==> src/rtl/alu_pipe.sv <==
// alu_pipe: signed fixed-point ALU with single-cycle ops, an iterative restoring
// divider that back-pressures via o_busy, and a bank of wide per-index accumulators.
module alu_pipe #(
  parameter int unsigned INST_W    = 4,
  parameter int unsigned INT_W     = 6,
  parameter int unsigned FRAC_W    = 10,
  parameter int unsigned DATA_W    = INT_W + FRAC_W,
  parameter int unsigned ACC_DEPTH = 16,
  parameter int unsigned ACC_W     = 2 * DATA_W
) (
  input  logic              i_clk,
  input  logic              i_rst_n,
  input  logic              i_in_valid,
  output logic              o_busy,
  input  logic [INST_W-1:0] i_inst,
  input  logic [DATA_W-1:0] i_data_a,
  input  logic [DATA_W-1:0] i_data_b,
  output logic              o_out_valid,
  output logic [DATA_W-1:0] o_data,
  output logic              o_flag
);
  localparam int unsigned IDX_W = $clog2(ACC_DEPTH);
  localparam int unsigned DIV_W = DATA_W + FRAC_W;
  localparam int unsigned CNT_W = $clog2(DIV_W + 1);
  // Wide enough to hold every pre-clamp value without overflow.
  localparam int unsigned SAT_W = ((ACC_W > DIV_W) ? ACC_W : DIV_W) + 2;

  localparam logic [INST_W-1:0] OpAdd    = INST_W'(0);
  localparam logic [INST_W-1:0] OpSub    = INST_W'(1);
  localparam logic [INST_W-1:0] OpMul    = INST_W'(2);
  localparam logic [INST_W-1:0] OpAcc    = INST_W'(3);
  localparam logic [INST_W-1:0] OpDiv    = INST_W'(4);
  localparam logic [INST_W-1:0] OpXor    = INST_W'(5);
  localparam logic [INST_W-1:0] OpAsr    = INST_W'(6);
  localparam logic [INST_W-1:0] OpRotl   = INST_W'(7);
  localparam logic [INST_W-1:0] OpClz    = INST_W'(8);
  localparam logic [INST_W-1:0] OpAccClr = INST_W'(9);

  localparam logic signed [SAT_W-1:0] MulRnd = SAT_W'(1) << (FRAC_W - 1);
  localparam logic [DATA_W:0] SatMax = {1'b1, 1'b0, {(DATA_W - 1){1'b1}}};
  localparam logic [DATA_W:0] SatMin = {1'b1, 1'b1, {(DATA_W - 1){1'b0}}};

  typedef enum logic [0:0] {StIdle, StDivRun} state_e;

  // Returns {flag, value}; flag set when the clamp changed the value.
  function automatic logic [DATA_W:0] sat(input logic signed [SAT_W-1:0] v);
    logic signed [SAT_W-1:0] max_v, min_v;
    max_v = {{(SAT_W - DATA_W + 1){1'b0}}, {(DATA_W - 1){1'b1}}};
    min_v = {{(SAT_W - DATA_W + 1){1'b1}}, {(DATA_W - 1){1'b0}}};
    if (v > max_v)      return SatMax;
    else if (v < min_v) return SatMin;
    else                return {1'b0, v[DATA_W-1:0]};
  endfunction

  function automatic logic signed [SAT_W-1:0] sx(input logic [DATA_W-1:0] v);
    return {{(SAT_W - DATA_W){v[DATA_W-1]}}, v};
  endfunction

  state_e              state_q;
  logic                busy_q, valid_q, flag_q;
  logic [DATA_W-1:0]   data_q;
  logic [CNT_W-1:0]    cnt_q;
  logic [DATA_W-1:0]   div_rem_q, div_den_q;
  logic [DIV_W-1:0]    div_quo_q;
  logic                div_neg_q;
  logic [ACC_W-1:0]    acc_q [ACC_DEPTH];

  logic signed [DATA_W-1:0]   a_s, b_s, asr_v;
  logic signed [2*DATA_W-1:0] prod;
  logic signed [SAT_W-1:0]    mul_t, mul_r, acc_ext, div_val;
  logic signed [ACC_W-1:0]    acc_new;
  logic [IDX_W-1:0]           acc_idx;
  logic [31:0]                rot_amt;
  logic [DATA_W-1:0]          clz, abs_a, abs_b;
  logic [DATA_W:0]            op_res, div_res, rem_sh, rem_diff;
  logic [DATA_W-1:0]          rem_d;
  logic [DIV_W-1:0]           quo_d;
  logic                       acc_we;
  logic [ACC_W-1:0]           acc_wdata;

  // Single-cycle datapath, evaluated on the request operands.
  always_comb begin
    a_s       = i_data_a;
    b_s       = i_data_b;
    prod      = a_s * b_s;
    mul_t     = {{(SAT_W - 2 * DATA_W){prod[2*DATA_W-1]}}, prod} + MulRnd;
    mul_r     = mul_t >>> FRAC_W;
    acc_idx   = i_data_a[IDX_W-1:0];
    acc_new   = acc_q[acc_idx] + {{(ACC_W - DATA_W){i_data_b[DATA_W-1]}}, i_data_b};
    acc_ext   = {{(SAT_W - ACC_W){acc_new[ACC_W-1]}}, acc_new};
    asr_v     = a_s >>> i_data_b;
    rot_amt   = 32'(i_data_b) % DATA_W;
    clz       = DATA_W'(DATA_W);
    for (int i = 0; i < DATA_W; i++) begin
      if (i_data_a[i]) clz = DATA_W'(DATA_W - 1 - i);
    end
    op_res    = '0;
    acc_we    = 1'b0;
    acc_wdata = '0;
    case (i_inst)
      OpAdd:  op_res = sat(sx(i_data_a) + sx(i_data_b));
      OpSub:  op_res = sat(sx(i_data_a) - sx(i_data_b));
      OpMul:  op_res = sat(mul_r);
      OpAcc: begin
        op_res    = sat(acc_ext);
        acc_we    = 1'b1;
        acc_wdata = acc_new;
      end
      OpXor:  op_res = {1'b0, i_data_a ^ i_data_b};
      OpAsr:  op_res = (32'(i_data_b) >= DATA_W) ? {1'b0, {DATA_W{i_data_a[DATA_W-1]}}}
                                                 : {1'b0, asr_v};
      OpRotl: op_res = {1'b0, (i_data_a << rot_amt) | (i_data_a >> (DATA_W - rot_amt))};
      OpClz:  op_res = {1'b0, clz};
      OpAccClr: begin
        op_res = sat({{(SAT_W - ACC_W){acc_q[acc_idx][ACC_W-1]}}, acc_q[acc_idx]});
        acc_we = 1'b1;
      end
      OpDiv:  op_res = '0;
      default: op_res = {1'b1, {DATA_W{1'b0}}};
    endcase
  end

  // Divider operand setup and one restoring step.
  always_comb begin
    abs_a    = i_data_a[DATA_W-1] ? (~i_data_a + DATA_W'(1)) : i_data_a;
    abs_b    = i_data_b[DATA_W-1] ? (~i_data_b + DATA_W'(1)) : i_data_b;
    rem_sh   = {div_rem_q, div_quo_q[DIV_W-1]};
    rem_diff = rem_sh - {1'b0, div_den_q};
    rem_d    = rem_diff[DATA_W] ? rem_sh[DATA_W-1:0] : rem_diff[DATA_W-1:0];
    quo_d    = {div_quo_q[DIV_W-2:0], ~rem_diff[DATA_W]};
    div_val  = SAT_W'(quo_d);
    if (div_neg_q) div_val = -div_val;
    div_res  = sat(div_val);
    if (div_den_q == '0) div_res = div_neg_q ? SatMin : SatMax;
  end

  always_ff @(posedge i_clk or negedge i_rst_n) begin
    if (!i_rst_n) begin
      state_q   <= StIdle;
      busy_q    <= 1'b0;
      valid_q   <= 1'b0;
      data_q    <= '0;
      flag_q    <= 1'b0;
      cnt_q     <= '0;
      div_rem_q <= '0;
      div_den_q <= '0;
      div_quo_q <= '0;
      div_neg_q <= 1'b0;
      for (int i = 0; i < ACC_DEPTH; i++) acc_q[i] <= '0;
    end else begin
      valid_q <= 1'b0;
      data_q  <= '0;
      flag_q  <= 1'b0;
      case (state_q)
        StIdle: begin
          if (i_in_valid && (i_inst == OpDiv)) begin
            div_rem_q <= '0;
            div_quo_q <= {abs_a, {FRAC_W{1'b0}}};
            div_den_q <= abs_b;
            div_neg_q <= i_data_a[DATA_W-1] ^ i_data_b[DATA_W-1];
            cnt_q     <= '0;
            busy_q    <= 1'b1;
            state_q   <= StDivRun;
          end else if (i_in_valid) begin
            valid_q <= 1'b1;
            data_q  <= op_res[DATA_W-1:0];
            flag_q  <= op_res[DATA_W];
            if (acc_we) acc_q[acc_idx] <= acc_wdata;
          end
        end
        StDivRun: begin
          div_rem_q <= rem_d;
          div_quo_q <= quo_d;
          cnt_q     <= cnt_q + CNT_W'(1);
          if (cnt_q == CNT_W'(DIV_W - 1)) begin
            valid_q <= 1'b1;
            data_q  <= div_res[DATA_W-1:0];
            flag_q  <= div_res[DATA_W];
            busy_q  <= 1'b0;
            state_q <= StIdle;
          end
        end
        default: state_q <= StIdle;
      endcase
    end
  end

  assign o_busy      = busy_q;
  assign o_out_valid = valid_q;
  assign o_data      = data_q;
  assign o_flag      = flag_q;

endmodule

==> config.mk <==
export PLATFORM = asap7
export DESIGN_NAME = alu_pipe
export DESIGN_NICKNAME = d
export VERILOG_FILES = /design/src/rtl/alu_pipe.sv
export SDC_FILE = /design/constraint.sdc
export NUM_CORES = 2
export LEC_CHECK = 0
export BUFFER_PORTS_ARGS = -buffer_cell BUFx3_ASAP7_75t_R
export CAP_MARGIN = 20
export CORE_MARGIN = 2
export CORE_UTILIZATION = 41
export CORNER = TC
export CTS_CLUSTER_SIZE = 24
export DETAILED_ROUTE_END_ITERATION = 8
export GPL_ROUTABILITY_DRIVEN = 1
export SLEW_MARGIN = 30
export SYNTH_ARGS = -nofsm -noshare
export SYNTH_HDL_FRONTEND = slang
export SYNTH_SLANG_ARGS = --single-unit
==> constraint.sdc <==
# times in ps, capacitances in fF
create_clock -name i_clk -period 1630 [get_ports i_clk]
set_clock_uncertainty 20 [all_clocks]
set_input_delay 326 -clock i_clk [delete_from_list [all_inputs] [get_ports i_clk]]
set_output_delay 326 -clock i_clk [all_outputs]
set_load 2 [all_outputs]
**Word level (Yosys, flattened, before mapping)**

Cells that the tools add are included.

- Input bits: 39
- Logic and storage cells: 152
- Flip-flop bits (word level): 596

- Multipliers: 1
- Equality and inequality tests: 12
- Add/subtract/negate cells: 10
- Shift-type cells: 3
- Muxes and demuxes: 68
- Reduce and logical (&&, ||, !) cells: 8
- Order comparisons: 15
- Bitwise logic cells: 9

Operator list:

| kind | number |
|---|---|
| bitwise mux 512 bit | 1 |
| 2-to-1 mux 16 bit | 22 |
| 2-to-1 mux 17 bit | 13 |
| one-hot mux 17 bit (10 select lines) | 1 |
| binary-select mux 32 bit (select 4 bit) | 1 |
| demux 32 bit (select 4 bit) | 1 |
| 2-to-1 mux 32 bit | 4 |
| greater-than comparator 32 x 16 -> 1 bit, second input constant | 2 |
| less-than comparator 32 x 16 -> 1 bit, second input constant | 2 |
| one-hot mux 16 bit (2 select lines) | 2 |
| one-hot mux 26 bit (2 select lines) | 1 |
| greater-than comparator 17 x 16 -> 1 bit, second input constant | 2 |
| greater-than comparator 34 x 16 -> 1 bit, second input constant | 1 |
| less-than comparator 17 x 16 -> 1 bit, second input constant | 2 |
| less-than comparator 34 x 16 -> 1 bit, second input constant | 1 |
| 2-to-1 mux 34 bit | 1 |
| negation 26 -> 34 bit | 1 |
| adder 32 x 11 -> 33 bit, second input constant | 1 |
| adder 16 x 1 -> 16 bit, second input constant | 2 |
| adder 32 bit | 1 |
| multiplier 16 x 16 -> 32 bit | 1 |
| inverter 16 bit | 2 |
| >> shifter 16 x 32 -> 16 bit | 1 |
| 2-to-1 mux 26 bit | 1 |
| other kinds (34) | 59 |

**Depth between registers and ports, before layout**

- Word-level depth: 20
- Mapped depth: 38

**Worst setup path before layout**

No wires, ideal clock.

- Kind: input -> register
- Start: input port i_data_a[1]
- End: register data_q[0] (netlist: o_data[0])
- Arrival: 1,476.2 ps
- Buffers on the path: 11
- Slack: 125.0 ps
- Setup time: 8.8 ps
- Stages: 38
- Path through: BUFx6f -> BUFx3 -> BUFx3 -> BUFx3 -> BUFx3 -> BUFx3 -> BUFx3 -> BUFx2 -> BUFx2 -> BUFx2 -> AND2x2 -> FAx1 -> INVx1 -> FAx1 -> INVx1 -> FAx1 -> INVx1 -> FAx1 -> [2 not listed] -> INVx1 -> FAx1 -> XOR2x2 -> NAND2x1 -> OA21x2 -> MAJx2 -> AO21x1 -> AO21x1 -> AND3x1 -> OA21x2 -> OA21x2 -> XNOR2x2 -> AND5x1 -> AO32x1 -> BUFx3 -> AO221x1 -> OR4x1 -> AO22x1

- Word-level cells in the longest chain between the ends: 19
- Elaborated cells on any way between the ends: 53
- Classes of those cells: add/sub: 4; mul: 1; order compare: 10; shift: 3; mux: 33; bitwise: 2

Ends and longest elaborated chain:

| element | RTL line | text |
|---|---|---|
| from (decl) | 16 | `input logic [DATA_W-1:0] i_data_a,` |
| parallel branches: the longest is 15 deep, another holds adder 32 x 11 -> 33 bit | - |  |
| one-hot mux 17 bit (10 select lines) * | 100 | `case (i_inst)` |
| 2-to-1 mux 16 bit * | 164 | `end else if (i_in_valid) begin` |
| 2-to-1 mux 16 bit * | 156 | `if (i_in_valid && (i_inst == OpDiv)) begin` |
| one-hot mux 16 bit (2 select lines) * | 154 | `case (state_q)` |
| to (signal assigned) | 166 | `data_q <= op_res[DATA_W-1:0];` |
| to (signal assigned) | 177 | `data_q <= div_res[DATA_W-1:0];` |
| to (decl) | 61 | `logic [DATA_W-1:0] data_q;` |

Mark *: on every way between the ends. The select of a mux whose other input is x is not followed.
A chain may end at the register's enable or synchronous reset.

**Worst setup path after layout**

- Start: input port i_data_a[2]
- End: register data_q[9] (netlist: o_data[9])

- Word-level cells in the longest chain between the ends: 12
- Elaborated cells on any way between the ends: 38
- Classes of those cells: add/sub: 4; mul: 1; order compare: 10; shift: 3; mux: 18; bitwise: 2

Ends and longest elaborated chain:

| element | RTL line |
|---|---|
| parallel branches: the longest is 8 deep, another holds adder 32 x 11 -> 33 bit | - |
| one-hot mux 17 bit (10 select lines) * | 100 |
| 2-to-1 mux 16 bit * | 164 |
| 2-to-1 mux 16 bit * | 156 |
| one-hot mux 16 bit (2 select lines) * | 154 |

Marks and branches as above.

==> flow_summary.json <==
{
  "power.leakage_uw": 0.552,
  "rsz0062_at_grt": "false",
  "wl_m2_um": 7240,
  "wl_m3_um": 9590,
  "wirelength_um": 19900,
  "grt_pass1_wl_um": 28800,
  "numCtsBuffers": 35,
  "ant_nets": 0,
  "cts_tree": "built",
  "rows": 154,
  "grt_usage_pct": 10.9,
  "areaGrowthSynthToFinish_pct": 5.34,
  "period_minus_slack_ps": 1376,
  "crit_top_cell": "INVx1",
  "clock_path_buffers": 3,
  "worst_pin_slew_ps": 229,
  "dieArea_mm2": 0.00210,
  "final_hold_viol_count": 0,
  "root_buffer": "BUFx8",
  "fmax_mhz": 727,
  "final_cell_mix": "AO21x1 (747), INVx1 (698), NOR2x1 (626)",
  "drtIter0Drc": 1489,
  "status": "complete, no violations",
  "finalMaxSlewViolations": 0,
  "synth.avg_cell_area_um2": 0.127,
  "peakVddDrop_v": 0.00485,
  "portBuffers": 57,
  "place_area_um2": 737,
  "hpwl_um": 13400,
  "core_mm2": 0.00174,
  "path_clk_slew_ps": 15,
  "timing.slew.headroom_pct": 28.6,
  "fin_crit_sh_pct": 84.4,
  "final_common_cell": "AO21x1",
  "startpoint_type": "input port",
  "path_buf_inv": 8,
  "path_delay_family": "adder cells",
  "async_flop_share_pct": 100,
  "synth_cells": 5664,
  "max_stage_delay_ps": 100,
  "switchingPower_uw": 1250,
  "switching_share_pct": 42.8,
  "grt_max_degree": 92,
  "final-setup-viol-count": 0,
  "maxCapViolCount": 0,
  "via_count": 53299,
  "overflow": 0,
  "cts_hold_buf": 0,
  "nNetsFinal": 6296,
  "clock_latency_ps": 106,
  "comb_power_share_pct": 70.1,
  "cp-end-kind": "flip-flop",
  "die_h_um": 45.8,
  "place.gp.congestion": 0.628,
  "antenna_cells": 0,
  "critPathMaxFanout": 35,
  "die_w_um": 45.8,
  "cts_setup_buffers": 0,
  "start_util_pct": 41.4,
  "cts.sinks": 596,
  "cp_slowest_cell": "FAx1",
  "cts_resized": 0,
  "design_area_um2": 756,
  "yosysWarningCount": 1,
  "num-fill-cells": 8809,
  "grt_pass1_vias": 45967,
  "path_class": "input port to flip-flop",
  "drc": 0,
  "synth_area_um2": 718,
  "ys.flop_type": "DFFASRHQNx1",
  "seq_power_share_pct": 18.8,
  "intPower_uw": 1670,
  "num_io_pins": 58,
  "setup_tns_ps": 0,
  "dr.pass1.iters": 7,
  "yosysSeqAreaShare_pct": 31.5,
  "wl_m4_um": 2530,
  "hp-class": "flip-flop to flip-flop",
  "p_per_area_mw_per_mm2": 3870,
  "layout-drive-gt1-share_pct": 25.1,
  "ys_seq_elements": 596,
  "synth_cell_types": 51,
  "critPathRequiredTime_ps": 1683,
  "power_frac_clock_pct": 11.1,
  "worstPathArrival_ps": 1429,
  "via_per_inst": 8.29,
  "wl_per_cell_um": 3.09,
  "h-tree-depth": 2
}
## worst register-to-register path, stage by stage, from the launching register on
cell         delay (ps)
DFFASRHQNx1          66
NAND2x1              12
OA211x2              38
OR3x1                32
AND4x1               33
AND2x2               35
FAx1                 46
INVx1                38
FAx1                 41
INVx1                20
MAJx2                34
MAJx2                34
AO31x2               26
AO21x1               43
AO21x2               50
AO21x1               32
XNOR2x2              36
AND5x1               39
AND5x2               66
AO221x1              53
OR2x2                26
AO221x1              27
## path summary, 6_finish.rpt
path / start / to / slack (ps) / cells past startpoint
min reg2reg: div_den_q[2]$_DFFE_PN0P_ / div_den_q[2]$_DFFE_PN0P_ / 45 / 1
max in group asynchronous: i_rst_n / acc_q[465]$_DFFE_PN0P_ / 1033 / 5
max reg2reg: acc_q[0]$_DFFE_PN0P_ / o_data[12]$_DFF_PN0_ / 757 / 21
min: div_den_q[2]$_DFFE_PN0P_ / div_den_q[2]$_DFFE_PN0P_ / 45 / 1
min in group asynchronous: i_rst_n / div_den_q[5]$_DFFE_PN0P_ / 223 / 1
max: i_data_a[2] / o_data[9]$_DFF_PN0_ / 254 / 27
## cell families after synthesis
kind of cell	synth area share, %
other	0.00609
adder cells (fa/ha/maj)	8.79
AND/OR/NAND/NOR	22.9
XOR/XNOR	6.51
flip-flops	31.5
AO/OA/AOI/OAI	21.4
buffers and inverters	8.91
## synth_stat cells (all sizes together), types with 64 or more instances
cell,number,area (um^2)
AND2,398,34.8
BUF,427,33.2
AND3,135,11.8
NAND2,295,25.9
INV,701,30.7
OA21,142,14.5
XNOR2,205,33.0
XOR2,86,13.8
MAJ,115,15.1
DFFASRHQN,596,226
OR2,80,7.00
OA211,220,25.7
NOR2,626,54.8
OAI21,64,7.46
FA,235,48.0
AO21,749,65.6
OR3,164,14.3
## sequential cells by signal (all words and copies together) (netlist names), 5 cells and up
signal	cells
acc_q	512
cnt_q	5
div_quo_q	26
o_data	16
div_rem_q	16
div_den_q	16
## power by group through the flow
stage,registers [uW],logic (uW),clock network [uW]
after floorplan,549,1860,0
after global placement,560,2030,0
after detailed placement,560,2040,0
after CTS,551,2050,327
after global routing,555,2150,340
final,551,2050,325
## routing by layer
metal	vias up	global-route usage [%]	share of wire [%]
M4	252	3.06	13
M2	30804	26.4	36
M5	6	1.77	2.5
M3	3924	22.0	48
M1	18311	-	-
M7	-	0.0917	0.096
M6	2	0.0174	0.025
## final cells by class
type                    instances  area (um^2)  area share [%]
multi-input cells            3939          428            56.6
tie cells                     596         26.1            3.45
clock buffers                  50         12.6            1.66
inverters                     701         30.7            4.06
flip-flops and latches        596          226            29.9
well taps                     386         11.3            1.49
clock inverters                11         1.59           0.210
repair buffers                153         20.1            2.66
## metrics by stage
| stage | cells | util (%) | setup slack [ps] | hold slack, ps | power [uW] |
|---|---|---|---|---|---|
| 2_1_floorplan | 6259 | - | 125 | 38.5 | 2410 |
| 3_3_place_gp | 6342 | 42.3 | 186 | 44.3 | 2590 |
| 3_5_place_dp | 6353 | 42.5 | 174 | 44.5 | 2600 |
| 4_1_cts | 6414 | 43.3 | 278 | 44.0 | 2930 |
| 5_1_grt | 6432 | 43.6 | 223 | 46.2 | 3040 |
| 6_report | 6432 | 43.6 | 254 | 44.5 | 2930 |
Note: power is estimated with default switching activity, not from simulation.
